==> config.mk <==
export PLATFORM = asap7
export DESIGN_NAME = pf_req_queue
export DESIGN_NICKNAME = d
export VERILOG_FILES = /design/src/rtl/pf_req_queue.sv
export SDC_FILE = /design/constraint.sdc
export NUM_CORES = 1
export LEC_CHECK = 0
export ABC_CLOCK_PERIOD_IN_PS = 726
export BUFFER_PORTS_ARGS = -buffer_cell BUFx2_ASAP7_75t_R
export CAP_MARGIN = 20
export CORE_ASPECT_RATIO = 1.2
export CORE_MARGIN = 1
export CORE_UTILIZATION = 41
export CORNER = TC
export CTS_BUF_LIST = BUFx8_ASAP7_75t_R
export DETAILED_ROUTE_END_ITERATION = 8
export GPL_TIMING_DRIVEN = 0
export PLACE_DENSITY = 0.57
export SLEW_MARGIN = 20
export SYNTH_ARGS = -nofsm -noshare
export SYNTH_HDL_FRONTEND = slang
export SYNTH_SLANG_ARGS = --single-unit
export TNS_END_PERCENT = 5
==> constraint.sdc <==
# times in ps, capacitances in fF
create_clock -name clock -period 726 [get_ports clock]
set_input_delay 108.9 -clock clock [delete_from_list [all_inputs] [get_ports clock]]
set_output_delay 108.9 -clock clock [all_outputs]
set_load 0.5 [all_outputs]
==> src/rtl/pf_req_queue.sv <==
// Prefetch request queue: FIFO between the L2 prefetcher and the request arbiter,
// merging requests for lines already queued and counting those merges.
module pf_req_queue #(
  parameter int unsigned DEPTH       = 4,
  parameter int unsigned TAG_BITS    = 21,
  parameter int unsigned SET_BITS    = 9,
  parameter int unsigned SOURCE_BITS = 7
) (
  input  logic                       clock,
  input  logic                       reset,
  output logic                       in_ready,
  input  logic                       in_valid,
  input  logic [TAG_BITS-1:0]        in_bits_tag,
  input  logic [SET_BITS-1:0]        in_bits_set,
  input  logic                       in_bits_needT,
  input  logic [SOURCE_BITS-1:0]     in_bits_source,
  input  logic                       in_bits_isBOP,
  input  logic                       out_ready,
  output logic                       out_valid,
  output logic [TAG_BITS-1:0]        out_bits_tag,
  output logic [SET_BITS-1:0]        out_bits_set,
  output logic                       out_bits_needT,
  output logic [SOURCE_BITS-1:0]     out_bits_source,
  output logic                       out_bits_isBOP,
  input  logic                       flush,
  output logic [$clog2(DEPTH):0]     count,
  input  logic                       perf_clean,
  output logic [15:0]                dup_cnt
);

  localparam int unsigned PTR_BITS = $clog2(DEPTH);
  localparam int unsigned CNT_BITS = PTR_BITS + 1;

  logic [TAG_BITS-1:0]    tag_q    [DEPTH];
  logic [SET_BITS-1:0]    set_q    [DEPTH];
  logic                   need_t_q [DEPTH];
  logic [SOURCE_BITS-1:0] source_q [DEPTH];
  logic                   is_bop_q [DEPTH];
  logic [DEPTH-1:0]       valid_q;
  logic [PTR_BITS-1:0]    head_q;
  logic [PTR_BITS-1:0]    tail_q;
  logic [CNT_BITS-1:0]    count_q;
  logic [15:0]            dup_q;

  logic                   full;
  logic                   accept;
  logic                   deq;
  logic                   hit;
  logic [PTR_BITS-1:0]    hit_idx;
  logic                   alloc;
  logic                   merge;

  assign full      = (count_q == CNT_BITS'(DEPTH));
  assign in_ready  = !full && !flush;
  assign accept    = in_valid && in_ready;
  assign out_valid = valid_q[head_q];
  assign deq       = out_valid && out_ready;

  // The head leaving this cycle must not absorb a new request, or it would be lost.
  always_comb begin
    hit     = 1'b0;
    hit_idx = '0;
    for (int unsigned i = 0; i < DEPTH; i++) begin
      if (!hit && valid_q[i] && !(deq && (PTR_BITS'(i) == head_q)) &&
          (tag_q[i] == in_bits_tag) && (set_q[i] == in_bits_set)) begin
        hit     = 1'b1;
        hit_idx = PTR_BITS'(i);
      end
    end
  end

  assign alloc = accept && !hit;
  assign merge = accept && hit;

  always_ff @(posedge clock or negedge reset) begin
    if (!reset) begin
      for (int unsigned i = 0; i < DEPTH; i++) begin
        tag_q[i]    <= '0;
        set_q[i]    <= '0;
        need_t_q[i] <= 1'b0;
        source_q[i] <= '0;
        is_bop_q[i] <= 1'b0;
      end
      valid_q <= '0;
      head_q  <= '0;
      tail_q  <= '0;
      count_q <= '0;
    end else if (flush) begin
      valid_q <= '0;
      head_q  <= '0;
      tail_q  <= '0;
      count_q <= '0;
    end else begin
      if (deq) begin
        valid_q[head_q] <= 1'b0;
        head_q          <= head_q + PTR_BITS'(1);
      end
      if (alloc) begin
        tag_q[tail_q]    <= in_bits_tag;
        set_q[tail_q]    <= in_bits_set;
        need_t_q[tail_q] <= in_bits_needT;
        source_q[tail_q] <= in_bits_source;
        is_bop_q[tail_q] <= in_bits_isBOP;
        valid_q[tail_q]  <= 1'b1;
        tail_q           <= tail_q + PTR_BITS'(1);
      end
      if (merge) begin
        need_t_q[hit_idx] <= need_t_q[hit_idx] | in_bits_needT;
      end
      count_q <= count_q + CNT_BITS'(alloc) - CNT_BITS'(deq);
    end
  end

  always_ff @(posedge clock or negedge reset) begin
    if (!reset) begin
      dup_q <= '0;
    end else if (perf_clean) begin
      dup_q <= '0;
    end else if (merge && (dup_q != '1)) begin
      dup_q <= dup_q + 16'd1;
    end
  end

  assign out_bits_tag    = tag_q[head_q];
  assign out_bits_set    = set_q[head_q];
  assign out_bits_needT  = need_t_q[head_q];
  assign out_bits_source = source_q[head_q];
  assign out_bits_isBOP  = is_bop_q[head_q];
  assign count           = count_q;
  assign dup_cnt         = dup_q;

endmodule

==> results.py, run 1 <==
metrics = {
    "critical_path": {
        "cp-endpoint": "count[2]",
        "reg2reg_depth": 13,
        "crit_arrival_ps": 585,
        "r2r_setup_slack_ps": 192,
        "worstPathMaxFanout": 10,
        "endpoint_kind": "flip-flop",
        "startpoint": "tag_q[39]",
        "rr_endpoint": "count[2]",
        "path_class": "flip-flop to flip-flop",
        "cp-start-kind": "flip-flop",
        "cp.required_ps": 777,
        "r2r-start": "tag_q[39]",
    },
    "power": {
        "net-switching-power_w": 0.0004219,
        "power_frac_clock_pct": 17.4,
        "p_leak_nw": 140.0,
        "powerDensity_mw_per_mm2": 6268,
        "combinationalPowerShare_pct": 40.4,
        "switching_share_pct": 35.29,
        "vdd_drop_max_v": 0.001872,
        "pwr-share-seq_pct": 42.3,
        "fin_total_pwr_w": 0.001196,
        "p_int_w": 0.0007735,
    },
    "cts": {
        "clk_pin_slew_ps": 20,
        "cts_buffers": 17,
        "htreeDepth": 4,
        "postCtsHoldBufs": 0,
        "clkLatencyLatePin_ps": 70,
        "clock-root-buffer": "BUFx8",
        "clock_sinks": 183,
        "cts_setup_buffers": 0,
        "cts_tree": "built",
        "cts.path.max_buffers": 2,
        "post_cts_resized": 0,
    },
    "synth": {
        "avgSynthCellArea_sq_um": 0.1375,
        "ys_ff_latch": 183,
        "syn_area_sq_um": 167.6,
        "ys_warn_count": 1,
        "synthFlopType": "DFFASRHQNx1",
        "synth.top_cell.area_share_pct": 41.40,
        "synthArstFlopShare_pct": 100.0,
        "netlist_instances": 1219,
        "synth_seq_area_share_pct": 41.40,
        "yosysUniqueCellTypes": 36,
        "post-synth-top-area-cell": "DFFASRHQNx1",
        "synth_top_cells_by_area": "DFFASRHQNx1 41%, AO21x1 10%, NAND2x1 4.8%",
    },
    "routing": {
        "vias": 12602,
        "finalWirelength_um": 4818,
        "ant_nets": 0,
        "post_drt_wl_per_cell_um": 2.887,
        "dr_wl_m3_um": 2437,
        "wl_m2_um": 1769,
        "drc": 0,
        "drtPass1Iterations": 4,
        "vias_per_cell": 7.551,
        "m4_length_um": 467,
        "drt_iter0_markers": 279,
    },
    "timing": {
        "tightest_slew_ps": 129.8,
        "rsz0062_at_grt": "no",
        "relSlewSlack_pct": 59.44,
        "tns_ps": 0,
        "hold_violations": 0,
        "finalClockSkew_ps": 6.863,
        "min_period_ps": 534.3,
        "max_freq_mhz": 1872,
        "finalSetupViolCount": 0,
        "slew_viol_final": 0,
        "finalCritPeriodShare_pct": 73.59,
    },
    "finish": {
        "n_antenna_cell": 0,
        "fin_area_sq_um": 190.7,
        "syn_to_final_growth_pct": 13.83,
        "drive_above_1_share_pct": 31.19,
        "final_cell_mix": "200 x AO21x1, 183 x DFFASRHQNx1, 183 x TIEHIx1, 143 x BUFx2, 111 x INVx1",
        "fill_cells": 2206,
        "layout_commonest_cell": "AO21x1",
        "fin_util_pct": 47.36,
        "nets": 1540,
    },
    "floorplan": {
        "dieHeight_um": 24.15,
        "rows": 81,
        "dieArea_sq_um": 493.9,
        "initial_utilization_pct": 41.61,
        "coreArea_sq_um": 402.7,
        "ios": 105,
        "fp.dieW_um": 20.45,
    },
    "placed_design": {
        "postPlaceCellArea_sq_um": 186.5,
        "hpwl_um": 3531,
        "gp_congestion": 0.6138,
        "port_buffers": 72,
    },
    "global_route": {
        "grt_overflow": 0,
        "grt_pass1_vias": 11223,
        "grt_start_max_net_pins": 72,
        "track_usage_pct": 11.86,
        "grt_pass1_wl_um": 6962,
    },
    "job": {
        "maxCapViolations": 0,
    },
    "worst_hold_path": {
        "hp-class": "input port to async pin",
    },
    "outcome": {
        "status": "completed",
    },
}
## through the flow
step / std cells / setup WS, ps / hold WS, ps
2_1_floorplan: 1401 / 197.4 / 59.23
3_3_place_gp: 1635 / 135.2 / 61.45
3_5_place_dp: 1637 / 135.0 / 62.54
4_1_cts: 1669 / 191.2 / 41.27
5_1_grt: 1669 / 177.2 / 38.11
6_report: 1669 / 191.7 / 40.93
## Yosys cell counts (27+ instances only)
cell,n
BUFx2,72
NOR2x1,87
OA21x2,44
AND2x2,52
OA211x2,52
XOR2x2,48
NAND2x1,92
DFFASRHQNx1,183
XNOR2x2,45
AND3x1,49
BUFx3,27
INVx1,111
AO21x1,200
## registers in the layout, indices dropped and copies added (netlist names)
register and cells:
source_q 28, valid_q 4, is_bop_q 4, count 3, need_t_q 4, set_q 36
head_q 2, tail_q 2, tag_q 84, dup_cnt 16
## metal layers
metal,share of wire [%],global-route usage [%]
M2,37,26.73
M3,51,24.75
M4,9.7,3.410
M5,3.0,3.142
M6,0,0
M7,0,0
## cells by family after synthesis
kind of cell	count (synthesis)	synth area share, %
other	1	0.02610
AO/OA/AOI/OAI	347	20.89
AND/OR/NAND/NOR	372	20.04
adder cells (fa/ha/maj)	1	0.1218
buffers and inverters	212	7.579
flip-flops	183	41.40
XOR/XNOR	103	9.945
## worst min path at each step
stage | startpoint | to | slack [ps] | cells past startpoint
floorplan | dup_cnt[15] | dup_cnt[15] | 59 | 1
global placement | dup_cnt[15] | dup_cnt[15] | 61 | 1
detailed placement | dup_cnt[15] | dup_cnt[15] | 63 | 1
CTS | reset | tag_q[72] | 41 | 1
global route | reset | tag_q[72] | 38 | 1
finish | reset | tag_q[72] | 41 | 1
## power by group through the flow
stage / clock network [W] / registers, W / logic (W)
3_3_place_gp: 0 / 0.000513 / 0.000477
5_1_grt: 0.000218 / 0.000512 / 0.000506
3_5_place_dp: 0 / 0.000512 / 0.000480
6_report: 0.000208 / 0.000505 / 0.000482
2_1_floorplan: 0 / 0.000498 / 0.000386
4_1_cts: 0.000210 / 0.000505 / 0.000483
## critical path, cell delays in order, from the launching register on
cell and delay (ps):
DFFASRHQNx1 83, OA22x2 39, OA211x2 36, AND4x1 30
AND3x1 27, AOI221x1 50, BUFx2 52, AND3x1 36
NOR2x1 15, OR2x2 29, FAx1 24, XNOR2x2 43
XNOR2x2 28, AND2x2 19
## layout make-up
cell class / instances / area (sq um) / area share, %
clock inverters: 15 / 1.283 / 0.6727
tie cells: 183 / 8.004 / 4.197
well taps: 162 / 4.724 / 2.477
repair buffers: 74 / 6.226 / 3.264
inverters: 111 / 4.855 / 2.545
multi-input cells: 823 / 85.45 / 44.80
clock buffers: 17 / 2.974 / 1.559
plain buffers: 101 / 7.844 / 4.113
flip-flops and latches: 183 / 69.37 / 36.37
Power figures use the tool's default switching activity.
==> run 2: changes to the inputs <==
Settings changed: ABC_CLOCK_PERIOD_IN_PS 726 to 450, PLACE_DENSITY 0.57 to 0.59.
Clock period 726 ps to 450 ps, I/O delays scaled along.
==> results.py, run 2 (synthesized netlist as in run 1, its figures left out) <==
metrics = {
    "outcome": {
        "status": "finished, violations left",
        "violations": "negative setup slack",
    },
    "critical_path": {
        "endpoint_kind": "flip-flop",
        "crit_arrival_ps": 518,
        "cp.required_ps": 500,
        "cp-start-kind": "flip-flop",
        "r2r_setup_slack_ps": -18,
        "startpoint": "tag_q[25]",
        "cp-endpoint": "count[2]",
        "reg2reg_depth": 13,
        "rr_endpoint": "count[2]",
        "path_class": "flip-flop to flip-flop",
        "r2r-start": "tag_q[25]",
        "worstPathMaxFanout": 3,
    },
    "cts": {
        "clock_sinks": 183,
        "clkLatencyLatePin_ps": 69,
        "cts_tree": "built",
        "cts_buffers": 17,
        "clock-root-buffer": "BUFx8",
        "htreeDepth": 4,
        "clk_pin_slew_ps": 23,
        "cts.path.max_buffers": 2,
    },
    "routing": {
        "vias": 12830,
        "vias_per_cell": 7.565,
        "drt_iter0_markers": 317,
        "drc": 0,
        "post_drt_wl_per_cell_um": 2.863,
        "ant_nets": 0,
        "drtPass1Iterations": 4,
        "finalWirelength_um": 4855,
    },
    "placed_design": {
        "gp_congestion": 0.6057,
        "dpl_worst_slack_ps": -71.45,
        "dpl.cell_count": 1638,
        "hpwl_um": 3494,
        "port_buffers": 72,
    },
    "finish": {
        "layout.cells.non_filler": 1696,
        "fin_util_pct": 49.06,
        "nets": 1567,
        "drive_above_1_share_pct": 32.86,
        "largest_register": "tag_q",
        "n_antenna_cell": 0,
        "syn_to_final_growth_pct": 17.91,
        "reg_top3": "tag_q (84), set_q (36), source_q (28)",
        "layout_commonest_cell": "AO21x1",
        "final_cell_mix": "199 x AO21x1, 183 x DFFASRHQNx1, 183 x TIEHIx1, 129 x BUFx2, 110 x INVx1",
        "largest_reg_flops": 84,
    },
    "global_route": {
        "track_usage_pct": 11.90,
        "grt_pass1_wl_um": 6981,
        "grt_start_max_net_pins": 73,
        "grt_pass1_vias": 11372,
        "grt_overflow": 0,
    },
    "floorplan": {
        "ios": 105,
        "coreArea_sq_um": 402.7,
        "dieHeight_um": 24.15,
        "dieArea_sq_um": 493.9,
        "fp.dieW_um": 20.45,
        "initial_utilization_pct": 41.61,
        "rows": 81,
    },
    "timing": {
        "max_freq_mhz": 2138,
        "slew_viol_final": 0,
        "tightest_slew_ps": 132.2,
        "rsz0062_at_grt": "yes",
        "fin_hold_ws_ps": 17.18,
        "relSlewSlack_pct": 58.69,
        "hold_violations": 0,
        "finalCritPeriodShare_pct": 104.0,
        "min_period_ps": 467.8,
        "finalSetupViolCount": 2,
        "setup_ws_ps": -17.83,
        "finalClockSkew_ps": 6.497,
    },
    "power": {
        "vdd_drop_max_v": 0.003274,
        "fin_total_pwr_w": 0.001991,
        "p_leak_nw": 151.8,
        "powerDensity_mw_per_mm2": 10080,
    },
    "worst_hold_path": {
        "hp-class": "input port to flip-flop",
    },
    "job": {
        "maxCapViolations": 0,
    },
}
==> run 2: changes by cell type in the layout (fill, tap and decap cells not counted), moves of 2 or more <==
| cell | previous run | this run |
|---|---|---|
| BUFx4f | 2 | 7 |
| BUFx3 | 27 | 32 |
| INVx2 | 2 | 5 |
| BUFx6f | 0 | 19 |
| BUFx12f | 0 | 11 |
| INVx4 | 6 | 4 |
| AND5x1 | 6 | 4 |
| INVx3 | 3 | 1 |
| BUFx2 | 143 | 129 |
| AND5x2 | 0 | 2 |
==> run 2: timing repair <==
item,4_1_cts,5_1_grt
gates resized for setup,9,12
hold buffers,0,0
setup endpoints to repair,55,54
setup buffers,25,1
pin swaps,4,1
==> run 2: worst max-delay path: stages, from the launching register on <==
cell and delay [ps]:
DFFASRHQNx1 68, XOR2x1 34, AND4x1 40, AND5x1 46, AND3x1 34, AOI221x1 39, BUFx3 33, AND3x1 21
NOR2x1 15, OR2x2 24, FAx1 18, XNOR2x2 30, XNOR2x2 28, AND2x2 19
==> run 2: worst min-delay path by stage <==
stage,startpoint,endpoint,slack [ps],cells after the start
after global routing,flush,valid_q[1],13,2
after global placement,dup_cnt[15],dup_cnt[15],64,1
after floorplan,reset,count[0],46,0
after detailed placement,dup_cnt[15],dup_cnt[15],64,1
after CTS,flush,valid_q[3],11,2
final,in_bits_tag[7],tag_q[28],17,2
==> run 2: report_power, final <==
group / total (W) / internal (W) / switching, W
clock: 0.000337 / 0.000144 / 0.000193
combinational: 0.000859 / 0.000505 / 0.000354
sequential: 0.000796 / 0.000642 / 0.000154
total: 0.00199 / 0.00129 / 0.000700
==> run 2: routing by layer <==
metal	track usage, %	routed length (um)
M3	25.51	2490
M6	0	2
M2	27.80	1815
M4	2.100	444
M5	2.497	102
M7	0	0
==> run 2: final cells by class <==
class	instances	area, sq um
multi-input cells	823	85.96
well taps	162	4.724
fillers	2245	205.1
flip-flops and latches	183	69.37
plain buffers	101	11.17
repair buffers	101	8.996
inverters	111	4.884
tie cells	183	8.004
clock inverters	15	1.487
clock buffers	17	2.974
==> run 2: metrics by stage <==
| stage | TNS [ps] | area [sq um] |
|---|---|---|
| 3_3_place_gp | -1053 | 188.5 |
| 4_1_cts | -7.545 | 197.0 |
| 3_5_place_dp | -1161 | 189.9 |
| 6_report | -18.34 | 197.6 |
| 5_1_grt | -22.35 | 197.6 |
| 2_1_floorplan | -18.35 | 178.5 |
==> run 3: changes to the inputs <==
Settings changed: ABC_AREA from default to 1, CORE_ASPECT_RATIO 1.2 to default.
==> results.py, run 3 <==
metrics = {
    "global_route": {
        "grt_pass1_wl_um": 8070,
        "grt_pass1_vias": 12496,
        "grt_overflow": 0,
        "track_usage_pct": 11.84,
        "grt_start_max_net_pins": 71,
    },
    "routing": {
        "post_drt_wl_per_cell_um": 2.952,
        "drtPass1Iterations": 4,
        "finalWirelength_um": 5709,
        "vias": 14577,
        "ant_nets": 0,
        "drc": 0,
        "vias_per_cell": 7.537,
        "drt_iter0_markers": 342,
    },
    "floorplan": {
        "ios": 105,
        "dieHeight_um": 23.99,
        "coreArea_sq_um": 479.5,
        "fp.dieW_um": 23.99,
        "rows": 81,
        "initial_utilization_pct": 41.36,
        "dieArea_sq_um": 575.6,
    },
    "synth": {
        "synth_seq_area_share_pct": 34.98,
        "synth_top_cells_by_area": "DFFASRHQNx1 35%, NOR2x1 10%, XOR2x2 8.7%",
        "ys_top_cells_by_count": "238 x NOR2x1, 183 x DFFASRHQNx1, 177 x NAND2x1, 135 x INVx1, 129 x AO21x1",
        "synth.top_cell.area_share_pct": 34.98,
        "syn_area_sq_um": 198.3,
        "synth_fa_ha_area_share_pct": 0.1029,
        "post-synth-top-area-cell": "DFFASRHQNx1",
        "ys_warn_count": 1,
        "yosys.area_share.simple_pct": 26.84,
        "avgSynthCellArea_sq_um": 0.1379,
        "synth_xor_area_share_pct": 12.21,
        "synth_compound_area_share_pct": 18.25,
        "yosysMostFrequentCell": "NOR2x1",
        "synthArstFlopShare_pct": 100.0,
        "synthFlopType": "DFFASRHQNx1",
        "yosysUniqueCellTypes": 41,
        "ys_ff_latch": 183,
        "netlist_instances": 1438,
        "synth_comb_area_leader": "simple AND/OR/NAND/NOR gates",
    },
    "timing": {
        "finalCritPeriodShare_pct": 99.53,
        "relSlewSlack_pct": 33.52,
        "tightest_slew_ps": 212.7,
        "max_freq_mhz": 2233,
        "hold_violations": 0,
        "rsz0062_at_grt": "yes",
        "min_period_ps": 447.9,
        "slew_viol_final": 0,
        "finalSetupViolCount": 0,
        "finalClockSkew_ps": 7.713,
        "tns_ps": 0,
    },
    "critical_path": {
        "slowest_delay_ps": 62,
        "crit_arrival_ps": 500,
        "cp.required_ps": 503,
        "critPathTopFamily": "simple AND/OR/NAND/NOR gates",
        "startpoint": "head_q[0]",
        "worstPathMaxFanout": 10,
        "endpoint_kind": "flip-flop",
        "path_buf_inv": 4,
        "r2r-start": "head_q[0]",
        "r2r_setup_slack_ps": 2,
        "worstPathCellList": "BUFx12, NOR2x1, OAI21x1, AOI21x1, AOI21x1, NAND3x1, NAND2x2, NOR3x2, AND3x1, BUFx6f, BUFx12f, BUFx12f, AO21x1",
        "path_class": "flip-flop to flip-flop",
        "cp-start-kind": "flip-flop",
        "crit_slowest_cell": "DFFASRHQNx1",
    },
    "worst_hold_path": {
        "worstHoldStart": "in_bits_source[1]",
        "hp-class": "input port to flip-flop",
    },
    "outcome": {
        "status": "completed",
    },
    "finish": {
        "nets": 1805,
        "reg_top3": "tag_q (84), set_q (36), source_q (28)",
        "syn_to_final_growth_pct": 14.51,
        "layout_commonest_cell": "NOR2x1",
        "final_cell_mix": "235 x NOR2x1, 183 x DFFASRHQNx1, 183 x TIEHIx1, 177 x NAND2x1, 138 x BUFx2",
        "fin_area_sq_um": 227.1,
        "fin_util_pct": 47.36,
        "n_antenna_cell": 0,
        "largest_register": "tag_q",
        "largest_reg_flops": 84,
        "drive_above_1_share_pct": 29.18,
    },
    "cts": {
        "cts_tree": "built",
        "cts.path.max_buffers": 2,
        "clk_pin_slew_ps": 21,
        "cts_buffers": 17,
        "clock_sinks": 183,
        "clkLatencyLatePin_ps": 74,
        "clock-root-buffer": "BUFx8",
        "htreeDepth": 4,
    },
    "placed_design": {
        "postPlaceCellArea_sq_um": 218.6,
        "port_buffers": 91,
        "hpwl_um": 4343,
        "gp_congestion": 0.6142,
    },
    "power": {
        "powerDensity_mw_per_mm2": 10090,
        "vdd_drop_max_v": 0.003912,
        "fin_total_pwr_w": 0.002290,
        "p_leak_nw": 162.6,
    },
    "job": {
        "maxCapViolations": 0,
    },
}
## run 3: cell count changes in the layout (fill, tap and decap cells not counted), moves of 32 or more
cell     previous run  this run
NOR2x1             87       235
NAND2x1            91       177
AO21x1            199       129
XOR2x2             48       107
OA211x2            52         0
AND3x1             49        17
## run 3: area by class of cell
type | instances | area, sq um
Fill cell | 2546 | 252.4
Tap cell | 162 | 4.724
Timing Repair Buffer | 121 | 10.10
Clock buffer | 17 | 2.974
Inverter | 142 | 6.532
Buffer | 88 | 8.821
Multi-Input combinational cell | 1023 | 114.5
Sequential cell | 183 | 69.37
Clock inverter | 15 | 2.085
Tie cell | 183 | 8.004
## run 3: what timing repair did
item,in CTS,in global routing
hold endpoints to repair,1,0
resized for setup,7,18
setup endpoints to repair,139,151
hold buffers,1,0
setup buffers,8,19
pin swaps,5,16
## run 3: power breakdown
group,switching (W),internal [W],total [W]
Combinational,0.000513,0.000569,0.00108
Clock,0.000204,0.000147,0.000351
Sequential,0.000198,0.000659,0.000858
## run 3: worst paths after layout
kind                                end  cells after the start
setup / recovery              tag_q[76]                     13
hold / removal             source_q[22]                      2
setup reg to reg              tag_q[76]                     13
hold reg to reg              dup_cnt[4]                      1
max in group asynchronous     tag_q[83]                      3
min in group asynchronous     tag_q[50]                      2
## run 3: stage by stage
stage,instances,setup WS (ps),hold WS (ps)
after global placement,1873,-42.95,56.52
final,1934,2.110,16.44
after global routing,1934,-7.059,11.79
after detailed placement,1875,-44.05,56.97
after floorplan,1620,8.796,46.34
after CTS,1916,-4.704,12.49
## run 3: cell families after synthesis
kind of cell    Yosys count
xor+xnor                151
simple gates            550
compound gates          321
buf+inv                 231
flops                   183
fa+ha+maj                 1
other cells               1
## run 3: per-layer routing
layer / GRT usage (%) / wire [um] / vias to the layer above
M3: 23.80 / 2827 / 903
M2: 28.70 / 2272 / 8450
M6: 0 / 0 / 0
M7: 0 / 0 / -
M4: 2.888 / 494 / 110
M5: 2.487 / 114 / 0
M1: - / - / 5114
## run 3: worst register-to-register path: stages, from the launching register on
cell and delay [ps]:
DFFASRHQNx1 62, BUFx12 34, NOR2x1 19, OAI21x1 16, AOI21x1 32, AOI21x1 39, NAND3x1 44, NAND2x2 20
NOR3x2 26, AND3x1 33, BUFx6f 24, BUFx12f 24, BUFx12f 30, AO21x1 27
